File: src/rtl/vga_pkg.sv
// Shared definitions for the VGA frame buffer arbiter.
// Provides geometry constants, the grant type and the write-entry bundle.
package vga_pkg;

    localparam int DATA_W = 12;
    localparam int ROW_W  = 8;
    localparam int COL_W  = 9;
    localparam int ROWS   = 240;
    localparam int COLS   = 320;

    typedef enum logic [1:0] {
        IDLE,
        READ,
        WRITE,
        FORCE
    } grant_t;

    typedef struct packed {
        logic [ROW_W-1:0]  row;
        logic [COL_W-1:0]  col;
        logic [DATA_W-1:0] pixel;
    } wr_entry_t;

    function automatic logic in_range(
        input logic [ROW_W-1:0] r,
        input logic [COL_W-1:0] c
    );
        return (int'(r) < ROWS) && (int'(c) < COLS);
    endfunction

endpackage

File: src/rtl/vga_buffer_arbiter_fifo.sv
// pixel_write_fifo: synchronous FIFO holding pending pixel writes.
// Ports: push/din in, pop/dout (head, registered storage), full/empty/level.
module pixel_write_fifo
    import vga_pkg::*;
#(
    parameter int DEPTH = 4
) (
    input  logic                   clk,
    input  logic                   rst,
    input  logic                   push,
    input  wr_entry_t              din,
    input  logic                   pop,
    output wr_entry_t              dout,
    output logic                   full,
    output logic                   empty,
    output logic [$clog2(DEPTH):0] level
);

    localparam int AW = $clog2(DEPTH);
    localparam int LW = AW + 1;

    wr_entry_t         mem [DEPTH];
    logic [AW-1:0]     wr_ptr;
    logic [AW-1:0]     rd_ptr;

    // Storage needs no reset; level/pointers define what is valid.
    always_ff @(posedge clk) begin
        if (push) begin
            mem[wr_ptr] <= din;
        end
    end

    always_ff @(posedge clk or posedge rst) begin
        if (rst) begin
            wr_ptr <= '0;
            rd_ptr <= '0;
            level  <= '0;
        end else begin
            if (push) wr_ptr <= wr_ptr + 1'b1;
            if (pop)  rd_ptr <= rd_ptr + 1'b1;
            unique case ({push, pop})
                2'b10:   level <= level + 1'b1;
                2'b01:   level <= level - 1'b1;
                default: level <= level;
            endcase
        end
    end

    assign dout  = mem[rd_ptr];
    assign full  = (level == LW'(DEPTH));
    assign empty = (level == '0);

endmodule

File: src/rtl/vga_buffer_arbiter.sv
// Arbitrates the single-port frame buffer between VGA reads and queued writes.
// Ports: writer (wr_*), VGA reader (rd_*), RAM port (ram_*), oob_err, fifo_level.
module vga_buffer_arbiter
    import vga_pkg::*;
#(
    parameter int FIFO_DEPTH   = 4,
    parameter int STARVE_LIMIT = 8
) (
    input  logic                        clk,
    input  logic                        rst,
    input  logic                        wr_valid,
    output logic                        wr_ready,
    input  logic [ROW_W-1:0]            wr_row,
    input  logic [COL_W-1:0]            wr_col,
    input  logic [DATA_W-1:0]           wr_pixel,
    input  logic                        rd_req,
    input  logic [ROW_W-1:0]            rd_row,
    input  logic [COL_W-1:0]            rd_col,
    output logic                        rd_valid,
    output logic [DATA_W-1:0]           rd_pixel,
    output logic                        rd_dropped,
    output logic [ROW_W-1:0]            ram_row,
    output logic [COL_W-1:0]            ram_col,
    output logic                        ram_we,
    output logic [DATA_W-1:0]           ram_wdata,
    input  logic [DATA_W-1:0]           ram_rdata,
    output logic                        oob_err,
    output logic [$clog2(FIFO_DEPTH):0] fifo_level
);

    localparam int SW = $clog2(STARVE_LIMIT + 1);

    grant_t            grant;
    wr_entry_t         head;
    wr_entry_t         entry;
    logic              full;
    logic              empty;
    logic              accept;
    logic              push;
    logic              pop;
    logic              starved;
    logic [SW-1:0]     starve;
    logic [DATA_W-1:0] rd_hold;

    // Full comes from the level register, so a pop in the same
    // cycle never lets a push into a full FIFO.
    assign wr_ready = ~full;
    assign accept   = wr_valid & wr_ready;
    assign push     = accept & in_range(wr_row, wr_col);
    assign entry    = '{row: wr_row, col: wr_col, pixel: wr_pixel};

    pixel_write_fifo #(
        .DEPTH(FIFO_DEPTH)
    ) u_fifo (
        .clk  (clk),
        .rst  (rst),
        .push (push),
        .din  (entry),
        .pop  (pop),
        .dout (head),
        .full (full),
        .empty(empty),
        .level(fifo_level)
    );

    assign starved = full && (starve == SW'(STARVE_LIMIT));

    always_comb begin
        grant = IDLE;
        if (rst) begin
            grant = IDLE;
        end else if (rd_req) begin
            grant = starved ? FORCE : READ;
        end else if (!empty) begin
            grant = WRITE;
        end
    end

    assign pop = (grant == WRITE) || (grant == FORCE);

    always_comb begin
        ram_row   = '0;
        ram_col   = '0;
        ram_we    = 1'b0;
        ram_wdata = '0;
        unique case (grant)
            READ: begin
                ram_row = rd_row;
                ram_col = rd_col;
            end
            WRITE, FORCE: begin
                ram_row   = head.row;
                ram_col   = head.col;
                ram_we    = 1'b1;
                ram_wdata = head.pixel;
            end
            default: ;
        endcase
    end

    always_ff @(posedge clk or posedge rst) begin
        if (rst) begin
            starve <= '0;
        end else if (pop || !full) begin
            starve <= '0;
        end else if (grant == READ && !starved) begin
            starve <= starve + 1'b1;
        end
    end

    always_ff @(posedge clk or posedge rst) begin
        if (rst) begin
            rd_valid   <= 1'b0;
            rd_dropped <= 1'b0;
            rd_hold    <= '0;
            oob_err    <= 1'b0;
        end else begin
            rd_valid   <= (grant == READ);
            rd_dropped <= (grant == FORCE);
            if (rd_valid) rd_hold <= ram_rdata;
            if (accept && !push) oob_err <= 1'b1;
        end
    end

    // Returned data is the RAM's registered output in the valid
    // cycle; otherwise the last returned pixel is held.
    assign rd_pixel = rd_valid ? ram_rdata : rd_hold;

endmodule

File: config.mk
export PLATFORM = asap7
export DESIGN_NAME = vga_buffer_arbiter
export DESIGN_NICKNAME = d
export VERILOG_FILES = /design/src/rtl/vga_pkg.sv /design/src/rtl/vga_buffer_arbiter_fifo.sv /design/src/rtl/vga_buffer_arbiter.sv
export SDC_FILE = /design/constraint.sdc
export NUM_CORES = 1
export LEC_CHECK = 0
export ABC_AREA = 1
export BUFFER_PORTS_ARGS = -buffer_cell BUFx2_ASAP7_75t_R
export CAP_MARGIN = 20
export CORE_MARGIN = 2.5
export CORE_UTILIZATION = 60
export CORNER = TC
export DETAILED_ROUTE_END_ITERATION = 10
export PLACE_DENSITY = 0.84
export REMOVE_ABC_BUFFERS = 1
export SLEW_MARGIN = 20
export SYNTH_ARGS = -nofsm -noshare
export SYNTH_HDL_FRONTEND = slang
export SYNTH_SLANG_ARGS = --single-unit
File: constraint.sdc
# times in ps, capacitances in fF
create_clock -name clk -period 598 [get_ports clk]
set_clock_uncertainty 10 [all_clocks]
set_input_delay 89.7 -clock clk [delete_from_list [all_inputs] [get_ports clk]]
set_output_delay 89.7 -clock clk [all_outputs]
set_load 2 [all_outputs]
# Word-level counts from Yosys, hierarchy flattened
# Memory sizes are Yosys's and may differ from the RTL's.
# Cells that the tools add are included.
dict set report totals {
  ram_bits 116
  wordCells 53
  memories 1
  output_inout_bits 49
  ff_bits 26
}
# name words width read_ports rd_ports_with_merged_regs wr line_no
set memory_table {}
lappend memory_table {u_fifo.mem 4 29 1 0 1 vga_buffer_arbiter_fifo.sv:22} ;# wr_entry_t mem [DEPTH];
dict set report op_classes {
  mux 14
  bitwise_logic 3
  n_reduce_logical 13
  add_sub_neg 5
  n_eq_ne 7
  n_lt_le_gt_ge 2
}
# cell n
set op_table {}
lappend op_table {{$mux W12} 2}
lappend op_table {{$pmux W9 S2} 1}
lappend op_table {{$pmux W8 S2} 1}
lappend op_table {{$lt A9 B9 Y1 const B} 1}
lappend op_table {{$lt A8 B8 Y1 const B} 1}
lappend op_table {{$mux W2} 4}
lappend op_table {{$mux W4} 2}
lappend op_table {{$eq A2 B2 Y1 const B} 3}
lappend op_table {{$pmux W3 S2} 1}
lappend op_table {{$add A2 B1 Y2 const B} 2}
lappend op_table {{$add A4 B1 Y4 const B} 1}
lappend op_table {{$eq A2 B1 Y1 const B} 2}
lappend op_table {{$eq A4 B4 Y1 const B} 1}
lappend op_table {{$logic_and A1 B1 Y1} 4}
lappend op_table {{$reduce_bool A2 Y1} 2}
lappend op_table {{$add A3 B1 Y3 const B} 1}
lappend op_table {{$eq A3 B3 Y1 const B} 1}
lappend op_table {{$logic_not A1 Y1} 3}
lappend op_table {{$logic_not A3 Y1} 1}
lappend op_table {{$mux W1} 3}
lappend op_table {{$sub A3 B1 Y3 const B} 1}
lappend op_table {{$and A1 B1 Y1} 2}
lappend op_table {{$logic_or A1 B1 Y1} 2}
lappend op_table {{$reduce_or A2 Y1} 1}
lappend op_table {{$not A1 Y1} 1}

# Logic depth before layout (Yosys ltp)
# Gate-level depths: netlist (run 1).
dict set report logic_depth {
  depth_word 9
  ltp_mapped 10
  mapped_depth_nobuf 8
}

# By module
# From an unflattened synthesis (run 1), not the netlist that was laid out.
dict set report hier_totals {
  hier_cells 830
  area_unflattened_um2 106.682
}
# mod cells_each area_each_um2 instances
set by_module_without_submodules {}
lappend by_module_without_submodules {pixel_write_fifo 676 86.911 1}
lappend by_module_without_submodules {vga_buffer_arbiter 154 19.770 1}

# Least setup slack after synthesis (run 1)
# Ideal clock, no wire load.
dict set report synth_timing {
  path_kind {input -> output}
  startpoint {input port rst}
  endpoint {output port ram_col[8]}
  t_arrival_ps 362.7
  n_path_buf 1
  setup_slack_ps 135.6
  stages 8
  path_cell_list {INVx1 > OAI21x1 > INVx1 > OAI21x1 > NAND2x1 > INVx1 > BUFx2 > AO22x1}
}
dict set report synth_between {
  elab_chain_len 4
  word_cells_on_any_way 6
  classes_between {3 x eq/ne; 2 x mux; 1 x reduce/logical}
}
# element line_no
set synth_rtl {}
lappend synth_rtl {{start: declaration} vga_buffer_arbiter.sv:10} ;# input logic rst,
lappend synth_rtl {{$mux W2 (*)} vga_buffer_arbiter.sv:70} ;# if (rst) begin
lappend synth_rtl {{$eq A2 B2 Y1} vga_buffer_arbiter.sv:86} ;# unique case (grant)
lappend synth_rtl {{$reduce_or A2 Y1} vga_buffer_arbiter.sv:86}
lappend synth_rtl {{$pmux W9 S2 (*)} vga_buffer_arbiter.sv:86}
lappend synth_rtl {{end: declaration} vga_buffer_arbiter.sv:23} ;# output logic [COL_W-1:0] ram_col,
# Mark *: on every way between the ends. The rest lies on a longest branch, timed or not.

# Final worst setup path (run 1)
dict set report layout_timing {
  startpoint {register u_fifo.level[1]}
  endpoint {output port ram_col[4]}
}
dict set report layout_between {
  elab_chain_len 8
  word_cells_on_any_way 12
  classes_between {4 x eq/ne; 5 x mux; 3 x reduce/logical}
}
# element line_no
set layout_rtl {}
lappend layout_rtl {{start: declaration} vga_buffer_arbiter_fifo.sv:16} ;# output logic [$clog2(DEPTH):0] level
lappend layout_rtl {{start signal: assignment} vga_buffer_arbiter_fifo.sv:42} ;# 2'b10: level <= level + 1'b1;
lappend layout_rtl {{start signal: assignment} vga_buffer_arbiter_fifo.sv:43} ;# 2'b01: level <= level - 1'b1;
lappend layout_rtl {{start signal: assignment} vga_buffer_arbiter_fifo.sv:44} ;# default: level <= level;
lappend layout_rtl {{$eq A3 B3 Y1} vga_buffer_arbiter_fifo.sv:50} ;# assign full = (level == LW'(DEPTH));
lappend layout_rtl {{$logic_and A1 B1 Y1} vga_buffer_arbiter.sv:66} ;# assign starved = full && (starve == SW'(STARVE_LIMIT));
lappend layout_rtl {{$mux W2} vga_buffer_arbiter.sv:73} ;# grant = starved ? FORCE : READ;
lappend layout_rtl {{$mux W2 (*)} vga_buffer_arbiter.sv:72} ;# end else if (rd_req) begin
lappend layout_rtl {{$mux W2 (*)} vga_buffer_arbiter.sv:70}
lappend layout_rtl {{$eq A2 B2 Y1} vga_buffer_arbiter.sv:86}
lappend layout_rtl {{$reduce_or A2 Y1} vga_buffer_arbiter.sv:86}
lappend layout_rtl {{$pmux W9 S2 (*)} vga_buffer_arbiter.sv:86}
# Marks and branches as above.

==> reports/qor.yml, run 1 <==
overflow: 0
grt_setup_unrepaired: "no"
cts_buffers: 17
cpMaxStageDelayCell: "DFFASRHQNx1"
cp.required_ps: 498
status: "finished clean"
end_kind: "output port"
maxSlewHeadroom_pct: 24.6
synth-seq-area-share_pct: 44.0
p_leak_nw: 87.7
antennaDiodeCount: 0
drc: 0
hp-class: "input port to flip-flop"
syn_inst: 703
placed_area_um2: 106
cpPeakStageDelay_ps: 82
synth.avg_cell_area_um2: 0.141
path_max_fanout: 21
hold_path_end: "rd_hold[1]$_DFF_PP0_"
place_hpwl_mm: 1.39
die_x_um: 17.9
crit_type: "flip-flop to output port"
grt_max_degree: 61
root_buffer: "BUFx4"
wl_per_cell_um: 2.16
cts_tree: "built"
drv_cap: 0
fin_nets: 867
cp_cell_sequence: "NAND2x2 -> OAI21x1 -> INVx1 -> OAI21x1 -> NAND2x1 -> INVx1 -> AO22x1 -> BUFx2"
fin_crit_ps: 541
wl_m3_um: 947
synth-seq-cells: 142
setup_tns_ps: 0
ir_drop_mv: 5.29
postCtsSetupRepairBufs: 0
postCtsResizedCells: 0
synthToLayoutAreaGrowth_pct: 11.8
worstRegToRegCells: 9
clock_path_buffers: 2
grt_usage_pct: 7.41
ant_nets: 0
whs_path_depth: 2
timing.rr.start: "u_fifo.level[1]$_DFFE_PP0P_"
slew_violations: 0
wl_m2_um: 707
dr.pass1.iters: 4
insertion_delay_ps: 84
drive_gt1_share_pct: 20.7
via_per_inst: 7.10
num_vias: 6459
cp.arrival_ps: 441
grt_pass1_wl_mm: 3.09
clkTransAtPathRegs_ps: 15
grt_pass1_vias: 6151
r2r_end: "u_fifo.mem[2][2]$_DFFE_PP_"
power-per-cell-area_nw_per_um2: 12700
gp_congestion: 0.574
synthesis.area_um2: 99.2
cp_top_family: "buffers and inverters"
cts_max_level: 4
pin_count: 111
fmax_mhz: 1850
tightestPinTransition_ps: 241
portBuffers: 110
dieArea_um2: 319
hold_violations: 0
design_area_um2: 111
cts_sinks: 142
route.m4.wl_um: 212
die_y_um: 17.9
core_um2: 159
yosysWarnings: 1
cts_hold_buf: 0
fin_crit_sh_pct: 90.4
wirelength_mm: 1.97
drtIter0Drc: 149
setup_violations: 0
holdCritStartpoint: "ram_rdata[1]"
crit_buf_inv: 3
startpoint_type: "flip-flop"
synth.distinct_cells: 28
highest_layer: "M5"
rows: 46
r2r_slack_ps: 179
start_util_pct: 62.4
[worst reg2reg max path: stages, from the launching register on]
cell and delay (ps):
DFFASRHQNx1 82, NAND2x2 38, NOR2x2 18, INVx3 14, NAND2x2 11, NOR2x2 30
AND3x1 100, BUFx6f 58, NAND2x1 32, OAI21x1 11
[synthesized netlist by cell type (all sizes together)]
master	number	share of area, %
AO21	130	11
TIEHI	1	0.044
AOI21	14	1.6
NAND3	6	0.97
NOR2	24	2.2
OR3	1	0.088
DFFASRHQN	26	9.9
AOI22	1	0.15
XOR2	7	1.1
OAI21	125	15
AND2	2	0.18
INV	20	0.93
BUF	60	6.1
DFFHQN	116	34
NAND2	144	13
OA21	1	0.10
NOR3	3	0.48
AND3	5	0.68
AO22	17	2.2
[cells by family after synthesis]
logic type                after synthesis  share of synthesized area, %
AOI/OAI and AO/OA                     288                          30.3
other                                   1                        0.0441
and+or+nand+nor                       185                          17.4
buffers and inverters                  80                          7.07
DFF                                   142                          44.0
xor gates and xnor gates                7                          1.13
[area by class of cell]
cell class / count / area [um^2]
Clock buffer: 21 / 4.18
Clock inverter: 11 / 0.948
Multi-Input combinational cell: 480 / 48.5
Timing Repair Buffer: 118 / 8.84
Fill cell: 780 / 48.1
Sequential cell: 142 / 43.7
Tie cell: 26 / 1.14
Tap cell: 92 / 2.68
Inverter: 20 / 0.933
[worst max path at each step]
stage / from / endpoint / depth (start not counted)
floorplan: u_fifo.rd_ptr[0]$_DFFE_PP0P_ / ram_row[0] / 5
global placement: rst / ram_col[4] / 9
detailed placement: rst / ram_col[4] / 9
CTS: u_fifo.level[1]$_DFFE_PP0P_ / ram_col[4] / 8
global route: u_fifo.level[1]$_DFFE_PP0P_ / ram_col[4] / 8
finish: u_fifo.level[1]$_DFFE_PP0P_ / ram_col[4] / 8
[power by group]
part	internal [W]	total [W]	leakage, nW	switching, W
sequential	0.000512	0.000612	31.0	0.0000995
clock	0.000153	0.000269	7.36	0.000116
combinational	0.000245	0.000527	49.3	0.000282
[layout by cell type (no fill, tap or decap), drive strengths merged, types with 5 or more instances in the layout]
cell type  synthesis  final
TIEHI              1     26
AO22              17     17
INV               20     31
OAI21            125    125
NAND3              6      6
DFFHQN           116    116
DFFASRHQN         26     26
BUF               60    139
AO21             130    130
AOI21             14     14
AND3               5      5
NOR2              24     24
NAND2            144    144
XOR2               7      7
[metrics by stage]
step	total power, W	util, %	setup WS, ps	hold slack, ps	instances
final	0.00141	69.8	57.5	18.2	910
after global routing	0.00145	69.8	38.0	13.4	910
after CTS	0.00141	69.8	56.2	16.5	910
after detailed placement	0.00115	66.5	142	41.1	878
after global placement	0.00114	66.5	151	40.5	878
after floorplan	0.00105	-	-33.1	39.4	668
[layer usage]
metal	track usage, %	vias to the layer above
M3	14.4	337
M7	0	-
M2	15.5	3505
M1	-	2538
M4	3.25	79
M6	0	0
M5	3.08	0
[state kept, by name (all words and copies together), names as in the netlist, 2 cells and up]
| register | cells |
|---|---|
| u_fifo.rd_ptr | 2 |
| u_fifo.mem | 116 |
| rd_hold | 12 |
| u_fifo.level | 3 |
| starve | 4 |
| u_fifo.wr_ptr | 2 |
Note: power is estimated with default switching activity, not from simulation.
==> inputs of run 2 (changes only) <==
--- a/config.mk
+++ b/config.mk
@@ -8,7 +8,7 @@
 export ABC_AREA = 1
 export BUFFER_PORTS_ARGS = -buffer_cell BUFx2_ASAP7_75t_R
 export CAP_MARGIN = 20
-export CORE_MARGIN = 2.5
+export CORE_MARGIN = 1
 export CORE_UTILIZATION = 60
 export CORNER = TC
 export DETAILED_ROUTE_END_ITERATION = 10
==> reports/qor.yml, run 2 (synthesized netlist as in run 1, its figures left out) <==
maxSlewHeadroom_pct: 23.8
end_kind: "output port"
dr.pass1.iters: 3
postCtsSetupRepairBufs: 0
cp.arrival_ps: 437
fmax_mhz: 1860
ir_drop_mv: 4.16
cts_tree: "built"
insertion_delay_ps: 83
tightestPinTransition_ps: 244
via_per_inst: 7.05
gp_congestion: 0.562
cpMaxStageDelayCell: "DFFASRHQNx1"
cts_buffers: 17
num_vias: 6426
cpPeakStageDelay_ps: 80
grt_setup_unrepaired: "no"
top_register: "u_fifo.mem"
cp_cell_sequence: "NAND2x2 -> OAI21x1 -> INVx1 -> OAI21x1 -> NAND2x1 -> INVx1 -> AO22x1 -> BUFx2"
drc: 0
clkTransAtPathRegs_ps: 15
wl_per_cell_um: 1.94
placed_area_um2: 106
grt_pass1_wl_mm: 2.93
dieArea_um2: 221
die_y_um: 14.9
clock_path_buffers: 2
final_cell_mix: "NAND2x1 (142), AO21x1 (130), OAI21x1 (125)"
setup_violations: 0
crit_type: "flip-flop to output port"
hold_violations: 0
cp.required_ps: 498
drtIter0Drc: 110
root_buffer: "BUFx4"
largest_register_ffs: 116
start_util_pct: 61.1
startpoint_type: "flip-flop"
grt_usage_pct: 10.1
fin_crit_sh_pct: 89.8
core_um2: 162
die_x_um: 14.9
fin_nets: 866
power-per-cell-area_nw_per_um2: 13000
place_hpwl_mm: 1.20
layout_commonest_cell: "NAND2x1"
cts_sinks: 142
status: "finished clean"
hold-worst-slack_ps: 18.2
pin_count: 111
drv_cap: 0
antennaDiodeCount: 0
wirelength_mm: 1.77
synthToLayoutAreaGrowth_pct: 12.8
hp-class: "input port to flip-flop"
rows: 47
portBuffers: 110
reg_top3: "u_fifo.mem: 116 flops, rd_hold: 12 flops, starve: 4 flops"
postCtsResizedCells: 0
cts_hold_buf: 0
fin_crit_ps: 537
path_max_fanout: 21
design_area_um2: 112
grt_pass1_vias: 6414
drive_gt1_share_pct: 20.6
slew_violations: 0
layoutNonFillerInstCount: 911
cts_max_level: 4
ant_nets: 0
overflow: 0
p_leak_nw: 89.3
fillers: 803
grt_max_degree: 61
dp.cells: 879
## run 2: changes by cell type in the layout (fill, tap and decap cells not counted), moves of 2 or more
cell and delta:
BUFx2 +2, INVx4 -4, BUFx24 +3, INVx5 -2
## run 2: critical path, delay by kind of cell (launching register included)
| family | cells | cell delay, ps |
|---|---|---|
| buf+inv | 3 | 114 |
| simple gates | 2 | 65 |
| compound gates | 3 | 92 |
| flops | 1 | 80 |
## run 2: final timing paths
path,startpoint,to,slack (ps),cells after the start
worst min register to register,u_fifo.mem[1][17]$_DFFE_PP_,u_fifo.mem[1][17]$_DFFE_PP_,41,1
max in group asynchronous,rst,rd_valid$_DFF_PP0_,506,3
worst max register to register,u_fifo.level[0]$_DFFE_PP0P_,u_fifo.mem[1][8]$_DFFE_PP_,175,9
worst max-delay path,u_fifo.level[0]$_DFFE_PP0P_,ram_col[3],61,8
min in group asynchronous,rst,rd_dropped$_DFF_PP0_,35,3
worst min-delay path,ram_rdata[0],rd_hold[0]$_DFF_PP0_,18,2
## run 2: layout make-up
type                    count  area, um^2  area share (%)
clock buffers              28        5.96            5.33
clock inverters             4       0.321           0.286
repair buffers            117        8.69            7.76
inverters                  20       0.933           0.833
well taps                  94        2.74            2.45
tie cells                  26        1.14            1.02
multi-input cells         480        48.5            43.3
flip-flops and latches    142        43.7            39.0
## run 2: per-layer routing
metal | vias up | GRT usage, % | wire, um
M1 | 2536 | - | -
M2 | 3455 | 21.4 | 629
M3 | 362 | 20.4 | 876
M4 | 73 | 3.49 | 182
M5 | 0 | 3.83 | 79
M6 | 0 | 0 | 0
M7 | - | 0 | 0
## run 2: through the flow
stage	total power, W	setup slack, ps	TNS, ps	util (%)
6_report	0.00146	61.1	0	68.9
3_3_place_gp	0.00113	152	0	65.1
5_1_grt	0.00150	39.5	0	68.9
3_5_place_dp	0.00115	147	0	65.1
2_1_floorplan	0.00105	-33.1	-690	-
4_1_cts	0.00146	62.1	0	68.9
## run 2: report_power, final
group	internal [W]	leakage (nW)	switching, W
Sequential	0.000512	31.0	0.0000994
Clock	0.000210	9.35	0.000109
Combinational	0.000245	49.0	0.000281
Total	0.000967	89.3	0.000489
==> inputs of run 3 (changes only) <==
--- a/config.mk
+++ b/config.mk
@@ -6,13 +6,14 @@
 export NUM_CORES = 1
 export LEC_CHECK = 0
 export ABC_AREA = 1
-export BUFFER_PORTS_ARGS = -buffer_cell BUFx2_ASAP7_75t_R
+export BUFFER_PORTS_ARGS = -buffer_cell BUFx4_ASAP7_75t_R
 export CAP_MARGIN = 20
 export CORE_MARGIN = 1
 export CORE_UTILIZATION = 60
 export CORNER = TC
 export DETAILED_ROUTE_END_ITERATION = 10
-export PLACE_DENSITY = 0.84
+export PLACE_DENSITY = 0.8
+export RECOVER_POWER = 25
 export REMOVE_ABC_BUFFERS = 1
 export SLEW_MARGIN = 20
 export SYNTH_ARGS = -nofsm -noshare
==> reports/qor.yml, run 3 (synthesized netlist as in run 1, its figures left out) <==
status: "finished clean"
startpoint: "u_fifo.level[0]$_DFFE_PP0P_"
crit_type: "flip-flop to output port"
cts_sinks: 142
grt_pass1_vias: 6267
top_usage_layer: "M2"
hold_violations: 0
drtIter0Drc: 140
fin_crit_ps: 554
worstRegToRegCells: 9
wirelength_mm: 1.78
end_kind: "output port"
root_buffer: "BUFx4"
startpoint_type: "flip-flop"
post-route-util_pct: 70.5
setup_tns_ps: 0
layout_commonest_cell: "NAND2x1"
dr.pass1.iters: 4
layoutNonFillerInstCount: 913
power-per-cell-area_nw_per_um2: 12600
grtUsagem3_pct: 20.2
ir_drop_mv: 4.09
tightestPinTransition_ps: 222
m4_usage_pct: 3.21
portBuffers: 110
seq_power_share_pct: 42.4
drc: 0
start_util_pct: 61.1
pin_count: 111
hold-worst-slack_ps: 25.2
drive_gt1_share_pct: 20.3
rows: 47
reg_top3: "u_fifo.mem: 116 flops, rd_hold: 12 flops, starve: 4 flops"
fin_nets: 868
fin_crit_sh_pct: 92.6
hp-class: "input port to flip-flop"
final_cell_mix: "NAND2x1 (143), AO21x1 (130), OAI21x1 (125)"
ant_nets: 0
dp.cells: 879
largest_register_ffs: 116
grt_setup_unrepaired: "no"
p_leak_nw: 94.4
die_x_um: 14.9
m2_usage_pct: 23.1
fin_ws_ps: 44.4
clock_power_share_pct: 19.8
holdCritStartpoint: "rd_req"
whs_path_depth: 2
place_hpwl_mm: 1.18
setup_violations: 0
cts_buffers: 17
postCtsSetupRepairBufs: 0
gp_congestion: 0.564
drv_cap: 0
fmax_mhz: 1810
synthToLayoutAreaGrowth_pct: 15.3
p_comb_share_pct: 37.8
core_um2: 162
power.internal_w: 0.000957
grt_max_degree: 61
overflow: 0
path_max_fanout: 21
wl_per_cell_um: 1.95
postCtsResizedCells: 0
antennaDiodeCount: 0
switchingPower_w: 0.000482
dieArea_um2: 221
sw_frac_of_total_pct: 33.5
clkTransAtPathRegs_ps: 15
grt_usage_pct: 10.1
timing.rr.start: "u_fifo.level[0]$_DFFE_PP0P_"
via_per_inst: 7.05
grt_pass1_wl_mm: 2.95
slew_violations: 0
num_vias: 6436
cts_hold_buf: 0
maxSlewHeadroom_pct: 30.6
cp.arrival_ps: 454
insertion_delay_ps: 83
cts_tree: "built"
dp_slack_ps: 136
top_register: "u_fifo.mem"
clock_path_buffers: 2
die_y_um: 14.9
cts_max_level: 4
cp.required_ps: 498
[run 3: cell count changes in the layout (fill, tap and decap cells not counted), sizes merged]
cell / before / now
BUF: 145 / 149
INV: 24 / 22
[run 3: path summary, 6_finish.rpt]
path / end / slack (ps)
max reg2reg: u_fifo.mem[1][1]$_DFFE_PP_ / 151
min in group asynchronous: oob_err$_DFFE_PP0P_ / 52
max in group asynchronous: rd_hold[6]$_DFF_PP0_ / 488
max: ram_col[0] / 44
min reg2reg: u_fifo.mem[2][22]$_DFFE_PP_ / 41
min: rd_dropped$_DFF_PP0_ / 25
[run 3: cell type report]
class | count | area, um^2
multi-input combinational | 480 | 48.4
fill | 837 | 48.0
sequential | 142 | 43.7
timing repair buffer | 119 | 12.1
clock buffer | 30 | 5.34
tap | 94 | 2.74
tie | 26 | 1.14
inverter | 20 | 0.889
clock inverter | 2 | 0.146
[run 3: power groups by stage]
stage	logic [W]	clock network (W)	registers (W)
6_report	0.000544	0.000284	0.000610
5_1_grt	0.000575	0.000295	0.000619
4_1_cts	0.000547	0.000286	0.000612
3_5_place_dp	0.000546	0	0.000622
3_3_place_gp	0.000537	0	0.000616
2_1_floorplan	0.000417	0	0.000630
[run 3: worst max-delay path, stage by stage (launching register included)]
cell and delay [ps]:
DFFASRHQNx1 75, NAND2x1 51, OAI21x1 23, INVx1 19, OAI21x1 17, NAND2x1 25, INVx1 70, AO22x1 56
BUFx4 30
[run 3: metal layers]
metal | wire length (um) | up-vias
M5 | 62 | 0
M6 | 0 | 0
M1 | - | 2540
M7 | 0 | -
M3 | 877 | 320
M2 | 682 | 3509
M4 | 156 | 67
[run 3: metrics by stage]
stage / area, um^2 / power [W]
6_report: 114 / 0.00144
5_1_grt: 114 / 0.00149
4_1_cts: 114 / 0.00145
3_5_place_dp: 109 / 0.00117
3_3_place_gp: 109 / 0.00115
2_1_floorplan: 94.2 / 0.00105
